[config.mk]
export PLATFORM = asap7
export DESIGN_NAME = kernel_window_sequencer
export DESIGN_NICKNAME = d
export VERILOG_FILES = /design/src/rtl/kernel_window_sequencer.sv
export SDC_FILE = /design/constraint.sdc
export NUM_CORES = 1
export LEC_CHECK = 0
export BUFFER_PORTS_ARGS = -buffer_cell BUFx2_ASAP7_75t_R
export CORE_ASPECT_RATIO = 1.25
export CORE_MARGIN = 1
export CORE_UTILIZATION = 43
export CORNER = TC
export CTS_CLUSTER_SIZE = 10
export DETAILED_ROUTE_END_ITERATION = 8
export GPL_TIMING_DRIVEN = 0
export PLACE_DENSITY = 0.64
export SYNTH_ARGS = -nofsm -noshare
export SYNTH_HDL_FRONTEND = slang
export SYNTH_SLANG_ARGS = --single-unit
[constraint.sdc]
# times in ps, capacitances in fF
create_clock -name clk -period 740 [get_ports clk]
set_clock_uncertainty 5 [all_clocks]
set_input_delay 111 -clock clk [delete_from_list [all_inputs] [get_ports clk]]
set_output_delay 111 -clock clk [all_outputs]
set_load 1 [all_outputs]
[src/rtl/kernel_window_sequencer.sv]
// Walks the 3x3 window around a requested centre pixel and feeds each
// pixel/coefficient pair to the MAC accumulator through its clear/start handshake.
module kernel_window_sequencer #(
    parameter int IMG_W = 64,
    parameter int IMG_H = 64,
    parameter int CW    = 8
) (
    input  logic          clk,
    input  logic          n_rst,
    input  logic          go,
    input  logic [CW-1:0] cx,
    input  logic [CW-1:0] cy,
    input  logic          kw_en,
    input  logic [3:0]    kw_idx,
    input  logic [7:0]    kw_data,
    output logic          pix_re,
    output logic [CW-1:0] pix_x,
    output logic [CW-1:0] pix_y,
    input  logic [7:0]    pix_rdata,
    output logic [7:0]    kernel_v,
    output logic [7:0]    pixel_v,
    output logic          acc_clear,
    output logic          acc_start,
    input  logic          acc_ready,
    input  logic          acc_clear_flag,
    input  logic [7:0]    acc_sum,
    output logic          busy,
    output logic          done,
    output logic [7:0]    result
);

    typedef enum logic [2:0] {
        IDLE, CLEAR, CLR_WAIT, ISSUE, LATCH, FIRE, WAIT_RDY, DONE
    } state_t;

    state_t        state, state_nx;
    logic [CW-1:0] cx_q, cy_q;
    logic [3:0]    k;
    logic [7:0]    coef [9];
    logic [1:0]    kr, kc;
    logic [CW+1:0] tx, ty;
    logic          oob;

    // Tap coordinates carry two extra bits so a wrap below zero lands far above
    // IMG_W/IMG_H, folding the negative check into a single unsigned compare.
    always_comb begin
        kr  = 2'(k / 4'd3);
        kc  = 2'(k % 4'd3);
        tx  = {2'b00, cx_q} + (CW+2)'(kc) - (CW+2)'(1);
        ty  = {2'b00, cy_q} + (CW+2)'(kr) - (CW+2)'(1);
        oob = (tx >= (CW+2)'(IMG_W)) || (ty >= (CW+2)'(IMG_H));
    end

    always_ff @(posedge clk or negedge n_rst) begin
        if (!n_rst) state <= IDLE;
        else        state <= state_nx;
    end

    always_comb begin
        state_nx = state;
        case (state)
            IDLE:     if (go) state_nx = CLEAR;
            CLEAR:    state_nx = CLR_WAIT;
            CLR_WAIT: if (acc_clear_flag) state_nx = ISSUE;
            ISSUE:    state_nx = LATCH;
            LATCH:    state_nx = FIRE;
            FIRE:     if (!acc_ready) state_nx = WAIT_RDY;
            WAIT_RDY: if (acc_ready) state_nx = (k == 4'd8) ? DONE : ISSUE;
            DONE:     state_nx = IDLE;
            default:  state_nx = IDLE;
        endcase
    end

    always_comb begin
        busy      = (state != IDLE);
        done      = (state == DONE);
        acc_clear = (state == CLEAR);
        acc_start = (state == FIRE) && !acc_ready;
        pix_re    = (state == ISSUE) && !oob;
        pix_x     = (state == ISSUE) ? tx[CW-1:0] : '0;
        pix_y     = (state == ISSUE) ? ty[CW-1:0] : '0;
    end

    always_ff @(posedge clk or negedge n_rst) begin
        if (!n_rst) begin
            cx_q     <= '0;
            cy_q     <= '0;
            k        <= '0;
            kernel_v <= '0;
            pixel_v  <= '0;
            result   <= '0;
            for (int unsigned i = 0; i < 9; i++) coef[i] <= '0;
        end else begin
            if (state == IDLE) begin
                if (go) begin
                    cx_q <= cx;
                    cy_q <= cy;
                    k    <= '0;
                end
                if (kw_en && kw_idx <= 4'd8) coef[kw_idx] <= kw_data;
            end
            if (state == LATCH) begin
                kernel_v <= coef[k];
                pixel_v  <= oob ? 8'd0 : pix_rdata;
            end
            if (state == WAIT_RDY && acc_ready) begin
                if (k == 4'd8) result <= acc_sum;
                else           k      <= k + 4'd1;
            end
        end
    end

endmodule
* Word level (Yosys, flattened, before mapping) *
Index checks and enable logic that the tools add are counted.
W data, S select, Z words.

operators by class
  $add $sub $neg = 5
  divide/modulo/power cells = 2
  $lt $le $gt $ge = 6
  eq/ne operators = 12
  muxes and demuxes = 19
  bitwise logic cells = 2
  reduce and logical (&&, ||, !) cells = 14

operator list
  kind                    count
  $bwmux W72              1
  $mux W8                 6
  $bmux W8 S4             1
  $demux W8 S4            1
  $pmux W3 S8             1
  $ge A10 B7 Y1 const B   2
  $sub A9 B1 Y10 const B  2
  $add A8 B2 Y9           2
  $mux W4                 4
  $mux W3                 5
  $eq A3 B3 Y1 const B    4
  $ge A5 B5 Y1 const B    2
  $not A4 Y5              2
  $ne A2 B2 Y1 const B    4
  $eq A3 B2 Y1 const B    2
  $reduce_and A2 Y1       3
  $logic_and A1 B1 Y1     5
  $lt A5 B1 Y1 const B    1
  $add A4 B1 Y4 const B   1
  $div A4 B2 Y4 const B   1
  $eq A4 B4 Y1 const B    1
  $le A4 B4 Y1 const B    1
  $mod A4 B2 Y4 const B   1
  $reduce_and A4 Y1       1
  5 further kinds         6

word-level totals
  flip-flop bits (word level) = 119
  input bits = 50
  output and inout port bits = 45
  word-level logic and storage cells = 76

* Longest topological paths before layout *
Gate-level depths: netlist of the first run.

  word-level depth = 7
  mapped depth = 14
  depth with buffers taken out = 12

* Least setup slack after synthesis of the first run *
Ideal clock, no wire load.

  path type = register -> output
  start point = register k[3]
  end point = output port pix_re
  arrival = 465.3 ps
  required time = 624.0 ps
  slack = 158.7 ps
  cell stages (with the launch flop) = 14
  path buffers = 2
  path through = DFFASRHQNx1 -> BUFx2 -> NAND2x1 -> BUFx2 -> AND2x2 -> XNOR2x2 -> AND2x2 -> FAx1 -> AND4x1 -> OA21x2 -> AO21x1 -> XNOR2x2 -> AND5x2 -> AND4x1

between the ends
  longest elaborated chain between the ends = 7
  elaborated cells on any way between the ends = 11
  those cells by class = add/sub (4); div (2); order compare (2); reduce/logical (3)

RTL lines
  what                                            RTL line  source
  from (decl)                                     38        logic [3:0] k;
  from (signal assigned)                          108       else k <= k + 4'd1;
  $mod A4 B2 Y4 or $div A4 B2 Y4 (tied branches)  48, 47
  $add A8 B2 Y9 (on tied branches)                49, 50
  $sub A9 B1 Y10 (on tied branches)               49, 50
  $ge A10 B7 Y1                                   51        oob = (tx >= (CW+2)'(IMG_W)) || (ty >= (CW+2)'(IMG_H));
  $logic_or A1 B1 Y1 (*)                          51
  $logic_not A1 Y1 (*)                            79        pix_re = (state == ISSUE) && !oob;
  $logic_and A1 B1 Y1 (*)                         79
  to (decl)                                       16        output logic pix_re,

Every way passes the cells marked *; elsewhere a longest branch is shown, timed or not.

* Worst setup path after layout of the first run *
Ends and elaborated chain as after synthesis.

==> results.yml, run 1 <==
outcome:
  status: "finished, final reports clean"
finish:
  syn2layout_area_growth_pct: 20.45
  final_cell_area_um2: 123.2
  nets: 1017
  final_common_cell: "BUFx2"
  nFillCells: 1292
  finalNonFillerCells: 1104
  layout_common_cells: "BUFx2, DFFASRHQNx1, TIEHIx1, OA21x2"
  diodes: 0
  final_layout_size_suffix_gt1_share_pct: 37.63
  post-route-util_pct: 52.81
synthesis:
  synthCells: 740
  synth-simple-area-share_pct: 21.69
  avgSynthCellArea_um2: 0.1382
  yosys.area.top_type_share_pct: 44.10
  ys_async_sr_fraction_pct: 100.0
  synth_warnings: 1
  yosysSeqAreaShare_pct: 44.10
  yosys-top-cells-area: "DFFASRHQNx1, OA21x2, AO21x1"
  yosys.area_share.adder_pct: 0.3991
  synth_area_um2: 102.3
  synthXorXnorAreaFrac_pct: 3.620
  synth_cell_types: 37
  yosysTopAreaCell: "DFFASRHQNx1"
  ys.flop_type: "DFFASRHQNx1"
  synth_compound_gate_area_share_pct: 22.63
  synth_comb_area_leader: "compound AO/OA/AOI/OAI gates"
  ys_seq_elements: 119
worst_setup_path:
  startpoint_type: "flop"
  crit_path_cell_trace: "BUFx3 > NAND2x1 > BUFx2 > AND2x2 > XNOR2x2 > AND2x2 > FAx1 > AND4x1 > OA21x2 > AO21x1 > XNOR2x2 > AND5x2 > AND4x1 > BUFx2"
  r2r_end: "pixel_v[6]"
  worstReg2RegStart: "k[3]"
  cp.depth: 14
  slowest_delay_ps: 73
  setup.worst_path.end_class: "output pin"
  critPathKind: "reg2out"
  r2r_cells: 13
  path_delay_family: "simple AND/OR/NAND/NOR gates"
  critPathRequiredTime_ps: 624
  worst-path-buf-inv: 3
  crit_arrival_ps: 598
  setup.worst_path.end: "pix_re"
  path_max_fanout: 10
  critPathLaunch: "k[3]"
  cpMaxStageDelayCell: "DFFASRHQNx1"
  rrSetupSlack_ps: 224
global_routing:
  grt_pass1_vias: 6891
  grtUsageTotal_pct: 9.232
  grt-ovfl-total: 0
  grt_max_degree: 56
  grt_pass1_wl_um: 3554
cts:
  clk_latency_ps: 86
  clk_pin_slew_ps: 15
  clock-root-buffer: "BUFx4"
  cts_sinks: 119
  ctsHtreeMaxLevel: 4
  cts_tree: "built"
  numCtsBuffers: 17
  clk_path_buf_depth: 2
  cts-hold-fix-buffers: 0
route:
  drtAntennaViolNets: 0
  drc: 0
  wl_m4_um: 190
  wirelength_um: 2288
  wl_m2_um: 850
  firstDrtPassIters: 4
  wl_m3_um: 1185
  vias_per_cell: 6.847
  wl_per_cell_um: 2.072
  vias: 7559
  first_iter_violations: 191
timing:
  hold_ws_ps: 32.11
  setup_viol: 0
  finalHoldViolCount: 0
  maxSlewHeadroom_pct: 67.41
  slew_violations: 0
  period_needed_ps: 714.0
  clock.fmax_mhz: 1401
  fin_ws_ps: 25.98
  post-route-period-util_pct: 96.49
  fin_tns_setup_ps: 0
  tightestPinTransition_ps: 104.3
power_and_ir_drop:
  peakVddDrop_mv: 2.337
  power.density_mw_per_mm2: 9008
  power.leakage_nw: 97.18
  total_power_mw: 1.110
die:
  die_height_um: 19.24
  num_rows: 63
  io_pins: 95
  die_area_um2: 304.0
  initial_core_util_pct: 43.84
  core_area_um2: 233.3
  die_w_um: 15.80
placed_design:
  gp_congestion: 0.5810
  dpl_worst_slack_ps: 99.01
  hpwl_um: 1661
  placed_cell_area_um2: 118.0
  numPortBuffers: 84
  dp.cells: 1070
flow_run:
  maxCapViolCount: 0
worst_hold_path:
  hold_path.class: "in2async"
[where the power goes]
group          switching [mW]  leakage (nW)  internal, mW
clock network          0.0842          7.03         0.120
registers              0.0552          22.3         0.292
logic                   0.259          67.8         0.300
total                   0.398          97.2         0.712
[cells in the mapped netlist (2+ instances only)]
| cell type | n |
|---|---|
| AND2x2 | 42 |
| AND3x1 | 30 |
| AND4x1 | 5 |
| AND5x1 | 2 |
| AND5x2 | 2 |
| AO21x1 | 79 |
| AO21x2 | 2 |
| AO221x1 | 4 |
| AO22x1 | 3 |
| AO32x1 | 10 |
| AOI21x1 | 10 |
| BUFx2 | 51 |
| BUFx3 | 7 |
| DFFASRHQNx1 | 119 |
| FAx1 | 2 |
| INVx1 | 68 |
| INVx2 | 2 |
| NAND2x1 | 79 |
| NOR2x1 | 42 |
| OA211x2 | 22 |
| OA21x2 | 81 |
| OA222x2 | 8 |
| OR2x2 | 5 |
| OR3x1 | 22 |
| OR4x1 | 6 |
| OR5x1 | 6 |
| XNOR2x2 | 19 |
| XOR2x2 | 3 |
[routing by layer]
metal  up-vias  global-route usage, %  share of wire (%)
M1        2831                      -                  -
M2        4281                  20.62                 37
M3         389                  19.70                 52
M4          58                  2.422                8.3
M5           0                  2.203                2.7
M6           0                      0                  0
M7           -                      0                  0
[state kept, by name (all words and copies together), names as in the netlist]
signal    cells
state         3
cx_q          8
cy_q          8
coef         72
result        8
k             4
kernel_v      8
pixel_v       8
[worst min-delay path by stage]
stage	from	cells after the start	slack [ps]	to
5_1_grt	n_rst	1	31	coef[71]
3_3_place_gp	kernel_v[4]	1	53	kernel_v[4]
2_1_floorplan	kernel_v[0]	1	51	kernel_v[0]
6_report	n_rst	1	32	coef[69]
3_5_place_dp	kernel_v[1]	1	54	kernel_v[1]
4_1_cts	n_rst	1	35	coef[69]
[area by class of cell]
| class | instances | area [µm²] | share of cell area (%) |
|---|---|---|---|
| well taps | 126 | 3.674 | 2.982 |
| tie cells | 119 | 5.205 | 4.224 |
| clock inverters | 10 | 0.8456 | 0.6863 |
| flip-flops and latches | 119 | 45.11 | 36.61 |
| clock buffers | 22 | 4.141 | 3.361 |
| plain buffers | 60 | 4.607 | 3.739 |
| multi-input cells | 490 | 49.46 | 40.14 |
| repair buffers | 88 | 7.086 | 5.751 |
| inverters | 70 | 3.091 | 2.509 |
[timing repair]
action                                  4_1_cts  5_1_grt
endpoints found under the setup margin        0        1
setup buffers                                 0        2
gates resized for setup                       0        1
endpoints found under the hold margin         0        0
[logic make-up (layout without fill, tap and decap cells)]
group,after synthesis,after routing
simple gates,243,243
compound gates,222,222
buf+inv,130,250
flops,119,119
xor+xnor,23,23
fa+ha+maj,2,2
other cells,1,119
No activity file was read; power rests on OpenSTA's default activity.
==> run 2, diff against run 1 <==
--- a/config.mk
+++ b/config.mk
@@ -6,6 +6,8 @@
 export NUM_CORES = 1
 export LEC_CHECK = 0
 export BUFFER_PORTS_ARGS = -buffer_cell BUFx2_ASAP7_75t_R
+export CELL_PAD_IN_SITES_DETAIL_PLACEMENT = 1
+export CELL_PAD_IN_SITES_GLOBAL_PLACEMENT = 2
 export CORE_ASPECT_RATIO = 1.25
 export CORE_MARGIN = 1
 export CORE_UTILIZATION = 43
@@ -13,7 +15,7 @@
 export CTS_CLUSTER_SIZE = 10
 export DETAILED_ROUTE_END_ITERATION = 8
 export GPL_TIMING_DRIVEN = 0
-export PLACE_DENSITY = 0.64
+export PLACE_DENSITY = 0.88
 export SYNTH_ARGS = -nofsm -noshare
 export SYNTH_HDL_FRONTEND = slang
 export SYNTH_SLANG_ARGS = --single-unit
==> constraint.sdc (replaced) <==
# times in ps, capacitances in fF
create_clock -name clk -period 890 [get_ports clk]
set_clock_uncertainty 5 [all_clocks]
set_input_delay 133.5 -clock clk [delete_from_list [all_inputs] [get_ports clk]]
set_output_delay 133.5 -clock clk [all_outputs]
set_load 1 [all_outputs]
==> run 2 against run 1 <==
  * Non-clock buffer count decreased by 2
  * Critical path depth unchanged
  * Cell area increased by 0.48%
  * Power down 15%
  * Die area did not move
  * Largest power group unchanged
  * Final cell count shrank 0.18%
  * Worst setup slack gained 110 ps
  * Utilization up 0.26 points
  * Via count down 1.2%
  * First-iteration DRC count decreased by 33%
==> results.yml, run 2 (synthesis gave the netlist of run 1 again) <==
timing:
  clock.fmax_mhz: 1326
  period_needed_ps: 754.4
  setup_viol: 0
  fin_tns_setup_ps: 0
  tightestPinTransition_ps: 111.1
  maxSlewHeadroom_pct: 65.27
  slew_violations: 0
  rsz0062_at_grt: "no"
  finalHoldViolCount: 0
  post-route-period-util_pct: 84.77
placed_design:
  gp_congestion: 0.5797
  numPortBuffers: 84
  hpwl_um: 1782
  dp.cells: 1070
die:
  die_area_um2: 304.0
  initial_core_util_pct: 43.84
  num_rows: 63
  die_height_um: 19.24
  die_w_um: 15.80
  core_area_um2: 233.3
  io_pins: 95
power_and_ir_drop:
  power.density_mw_per_mm2: 7600
  power.leakage_nw: 98.20
  peakVddDrop_mv: 2.394
worst_setup_path:
  rrSetupSlack_ps: 355
  path_max_fanout: 10
  critPathRequiredTime_ps: 752
  worstReg2RegStart: "k[3]"
  crit_arrival_ps: 616
  setup.worst_path.end: "pix_re"
  startpoint_type: "flop"
  setup.worst_path.end_class: "output pin"
  r2r_cells: 13
  critPathLaunch: "k[3]"
  critPathKind: "reg2out"
  r2r_end: "pixel_v[6]"
route:
  wirelength_um: 2419
  drc: 0
  drtAntennaViolNets: 0
  wl_m3_um: 1277
  wl_m4_um: 178
  wl_per_cell_um: 2.195
  first_iter_violations: 128
  wl_m2_um: 898
  vias: 7468
  firstDrtPassIters: 4
  vias_per_cell: 6.777
finish:
  finalNonFillerCells: 1102
  nFillCells: 1664
  diodes: 0
  largest_reg_flops: 72
  syn2layout_area_growth_pct: 21.04
  nets: 1015
  layout_common_cells: "BUFx2, DFFASRHQNx1, TIEHIx1, OA21x2"
  register_area_um2: 45.11
  largest_register: "coef"
  final_common_cell: "BUFx2"
  final_layout_size_suffix_gt1_share_pct: 37.50
  multiInputGateArea_um2: 49.46
global_routing:
  grtUsageTotal_pct: 9.982
  grt_pass1_vias: 7195
  grt_pass1_wl_um: 3793
  grt_max_degree: 59
  grt-ovfl-total: 0
outcome:
  status: "finished, final reports clean"
cts:
  numCtsBuffers: 17
  cts-hold-fix-buffers: 0
  clock-root-buffer: "BUFx4"
  clk_pin_slew_ps: 14
  cts_resized: 0
  clk_latency_ps: 86
  cts_sinks: 119
  postCtsSetupBuffers: 0
  cts_tree: "built"
  ctsHtreeMaxLevel: 4
  clk_path_buf_depth: 2
worst_hold_path:
  hold_path.class: "in2async"
flow_run:
  maxCapViolCount: 0
## run 2: cell types whose count changed in the layout (fill, tap and decap cells not counted), sizes merged
cell | previous run | this run
INV | 80 | 74
BUF | 170 | 174
## run 2: how the worst min path moves through the flow
| stage | startpoint | endpoint |
|---|---|---|
| 6_report | n_rst | pixel_v[4] |
| 3_5_place_dp | kernel_v[4] | kernel_v[4] |
| 5_1_grt | n_rst | pixel_v[4] |
| 2_1_floorplan | kernel_v[0] | kernel_v[0] |
| 3_3_place_gp | kernel_v[4] | kernel_v[4] |
| 4_1_cts | n_rst | pixel_v[3] |
## run 2: per-stage QoR
stage                     utilization, %  worst slack (ps)  power [mW]  hold WS (ps)  area, µm²
after floorplan                        -             286.2      0.6749         51.03      107.5
after global placement             50.26             225.8      0.7526         52.56      117.3
after detailed placement           50.64             223.8      0.7580         53.70      118.2
after CTS                          53.07             132.2      0.9463         43.09      123.8
after global routing               53.07             110.1      0.9777         39.07      123.8
final                              53.07             135.6      0.9410         45.79      123.8
## run 2: power breakdown
part,internal [mW],switching (mW)
clock,0.123,0.0657
combinational,0.247,0.216
sequential,0.243,0.0463
total,0.613,0.328
## run 2: per-layer routing
layer | vias to the layer above | share of wire (%) | global-route usage (%)
M5 | 0 | 2.7 | 2.512
M6 | 0 | 0 | 0
M2 | 4228 | 37 | 21.80
M3 | 350 | 53 | 21.53
M4 | 63 | 7.4 | 2.723
M7 | - | 0 | 0
M1 | 2827 | - | -
## run 2: cell type report
cell class	count	area share [%]
Buffer	60	3.709
Clock buffer	28	4.322
Clock inverter	4	0.2473
Inverter	70	2.496
Multi-Input combinational cell	490	39.94
Sequential cell	119	36.43
Tap cell	126	2.968
Tie cell	119	4.204
Timing Repair Buffer	86	5.676
## run 2: worst max-delay path: stages (launching register included)
cell and delay, ps:
DFFASRHQNx1 74, BUFx2 45, NAND2x1 35, BUFx2 40
AND2x2 25, XNOR2x2 36, AND2x2 22, FAx1 45
AND4x1 39, OA21x2 22, AO21x1 16, XNOR2x2 27
AND5x2 48, AND4x1 34, BUFx2 20
==> run 3, diff against run 2 <==
--- a/config.mk
+++ b/config.mk
@@ -10,12 +10,12 @@
 export CELL_PAD_IN_SITES_GLOBAL_PLACEMENT = 2
 export CORE_ASPECT_RATIO = 1.25
 export CORE_MARGIN = 1
-export CORE_UTILIZATION = 43
+export CORE_UTILIZATION = 36
 export CORNER = TC
 export CTS_CLUSTER_SIZE = 10
 export DETAILED_ROUTE_END_ITERATION = 8
 export GPL_TIMING_DRIVEN = 0
-export PLACE_DENSITY = 0.88
+export PLACE_DENSITY = 0.79
 export SYNTH_ARGS = -nofsm -noshare
 export SYNTH_HDL_FRONTEND = slang
 export SYNTH_SLANG_ARGS = --single-unit
==> constraint.sdc (replaced) <==
# times in ps, capacitances in fF
create_clock -name clk -period 650 [get_ports clk]
set_clock_uncertainty 5 [all_clocks]
set_input_delay 97.5 -clock clk [delete_from_list [all_inputs] [get_ports clk]]
set_output_delay 97.5 -clock clk [all_outputs]
set_load 1 [all_outputs]
==> run 3 against run 2 <==
  * Sequential share of layout area shrank 0.50 points
  * Power grew 39%
  * Highest routed layer unchanged
  * Critical path depth did not move
  * Routed wire length is 3.5% higher
  * Via count rose by 2.2%
  * Register-to-register slack worse by 180 ps
  * Die area increased by 17%
  * Global-route usage down 1.3 points
==> results.yml, run 3 (synthesis gave the netlist of run 1 again) <==
route:
  vias: 7636
  drc: 0
  drtAntennaViolNets: 0
  first_iter_violations: 143
  vias_per_cell: 6.764
  wl_per_cell_um: 2.218
  firstDrtPassIters: 4
  wirelength_um: 2504
cts:
  numCtsBuffers: 17
  clk_pin_slew_ps: 13
  cts_sinks: 119
  clock-root-buffer: "BUFx4"
  ctsHtreeMaxLevel: 4
  clk_path_buf_depth: 2
  clk_latency_ps: 84
  cts_tree: "built"
global_routing:
  grtUsageTotal_pct: 8.662
  grt_pass1_vias: 7157
  grt_max_degree: 54
  grt-ovfl-total: 0
  grt_pass1_wl_um: 3842
finish:
  syn2layout_area_growth_pct: 22.71
  nets: 1032
  multiInputGateArea_um2: 49.59
  diodes: 0
  nFillCells: 1870
  largest_reg_flops: 72
  final_layout_size_suffix_gt1_share_pct: 38.75
  layout_common_cells: "BUFx2, DFFASRHQNx1, TIEHIx1, OA21x2"
  final_common_cell: "BUFx2"
  post-route-util_pct: 44.88
  register_area_um2: 45.11
  largest_register: "coef"
timing:
  clock.fmax_mhz: 1573
  maxSlewHeadroom_pct: 68.01
  tightestPinTransition_ps: 102.4
  slew_violations: 0
  post-route-period-util_pct: 97.80
  period_needed_ps: 635.7
  rsz0062_at_grt: "yes"
  setup_viol: 0
  finalHoldViolCount: 0
  fin_tns_setup_ps: 0
  hold_ws_ps: 18.17
power_and_ir_drop:
  peakVddDrop_mv: 3.362
  power.leakage_nw: 101.4
  power.density_mw_per_mm2: 10390
flow_run:
  maxCapViolCount: 0
placed_design:
  numPortBuffers: 84
  gp_congestion: 0.5554
  hpwl_um: 1837
die:
  initial_core_util_pct: 36.58
  core_area_um2: 279.7
  io_pins: 95
  die_height_um: 20.85
  num_rows: 69
  die_w_um: 17.08
  die_area_um2: 356.0
worst_setup_path:
  cpMaxStageDelayCell: "DFFASRHQNx1"
  crit_path_cell_trace: "NOR2x1 > NAND2x1 > BUFx6f > AND2x4 > XNOR2x2 > AND2x4 > FAx1 > AND4x1 > OA21x2 > AO21x1 > XNOR2x2 > AND5x2 > AND4x1 > BUFx3"
  crit_arrival_ps: 533
  path_max_fanout: 5
  slowest_delay_ps: 78
  critPathRequiredTime_ps: 548
  startpoint_type: "flop"
  rrSetupSlack_ps: 171
  setup.worst_path.end_class: "output pin"
  critPathKind: "reg2out"
worst_hold_path:
  hold_path.class: "in2async"
outcome:
  status: "finished, final reports clean"
==> run 3: cell types whose count changed in the layout (fill, tap and decap cells not counted), moves of 2 or more <==
cell | before | now
BUFx3 | 7 | 25
BUFx8 | 9 | 2
BUFx10 | 18 | 21
BUFx2 | 134 | 137
BUFx6f | 1 | 4
INVx3 | 3 | 0
AND2x2 | 42 | 40
AND2x4 | 0 | 2
INVx1 | 68 | 66
INVx2 | 2 | 4
==> run 3: per-layer routing <==
layer	GRT usage, %	vias to the layer above	wire length, µm
M1	-	2859	-
M2	18.90	4374	953
M3	18.48	330	1300
M4	2.263	73	171
M5	2.432	0	79
M6	0	0	0
M7	0	-	0
==> run 3: through the flow <==
stage	instances	cell area (µm²)	worst slack [ps]	power (mW)
2_1_floorplan	858	107.5	82.19	0.9241
3_3_place_gp	1080	117.6	16.46	1.034
3_5_place_dp	1082	118.5	13.34	1.040
4_1_cts	1119	124.5	0.01033	1.296
5_1_grt	1129	125.5	-9.257	1.354
6_report	1129	125.5	14.27	1.304
==> run 3: what timing repair did <==
| item | in CTS | in global routing |
|---|---|---|
| cloned | 0 | 0 |
| endpoints found under the setup margin | 2 | 1 |
| hold buffers | 0 | 0 |
| gates resized for setup | 5 | 6 |
| setup buffers | 7 | 10 |
| pin swaps | 4 | 14 |
==> run 3: final cells by class <==
cell class | count | share of cell area, %
tie cells | 119 | 4.147
clock buffers | 30 | 4.124
inverters | 70 | 2.486
well taps | 138 | 3.206
flip-flops and latches | 119 | 35.94
repair buffers | 103 | 6.795
plain buffers | 60 | 3.798
multi-input cells | 490 | 39.51
==> run 3: path summary, 6_finish.rpt <==
kind / cells after the start / to / from
setup / recovery: 14 / pix_re / k[2]
hold / removal: 1 / cy_q[7] / n_rst
setup reg to reg: 14 / pixel_v[1] / k[2]
hold reg to reg: 1 / kernel_v[2] / kernel_v[2]
max in group asynchronous: 2 / coef[68] / n_rst
min in group clk: 2 / result[1] / acc_sum[1]
==> run 3: worst max-delay path: cells and delay by family (launching register included) <==
kind            cells  cell delay, ps
compound gates      2              39
simple gates        7             199
flops               1              78
fa+ha+maj           1              27
xor+xnor            2              64
buf+inv             2              40
==> run 3: report_power, final <==
group	total (mW)	switching, mW	internal (mW)
sequential	0.396	0.0630	0.333
clock	0.243	0.0844	0.158
combinational	0.665	0.305	0.360
total	1.30	0.452	0.851
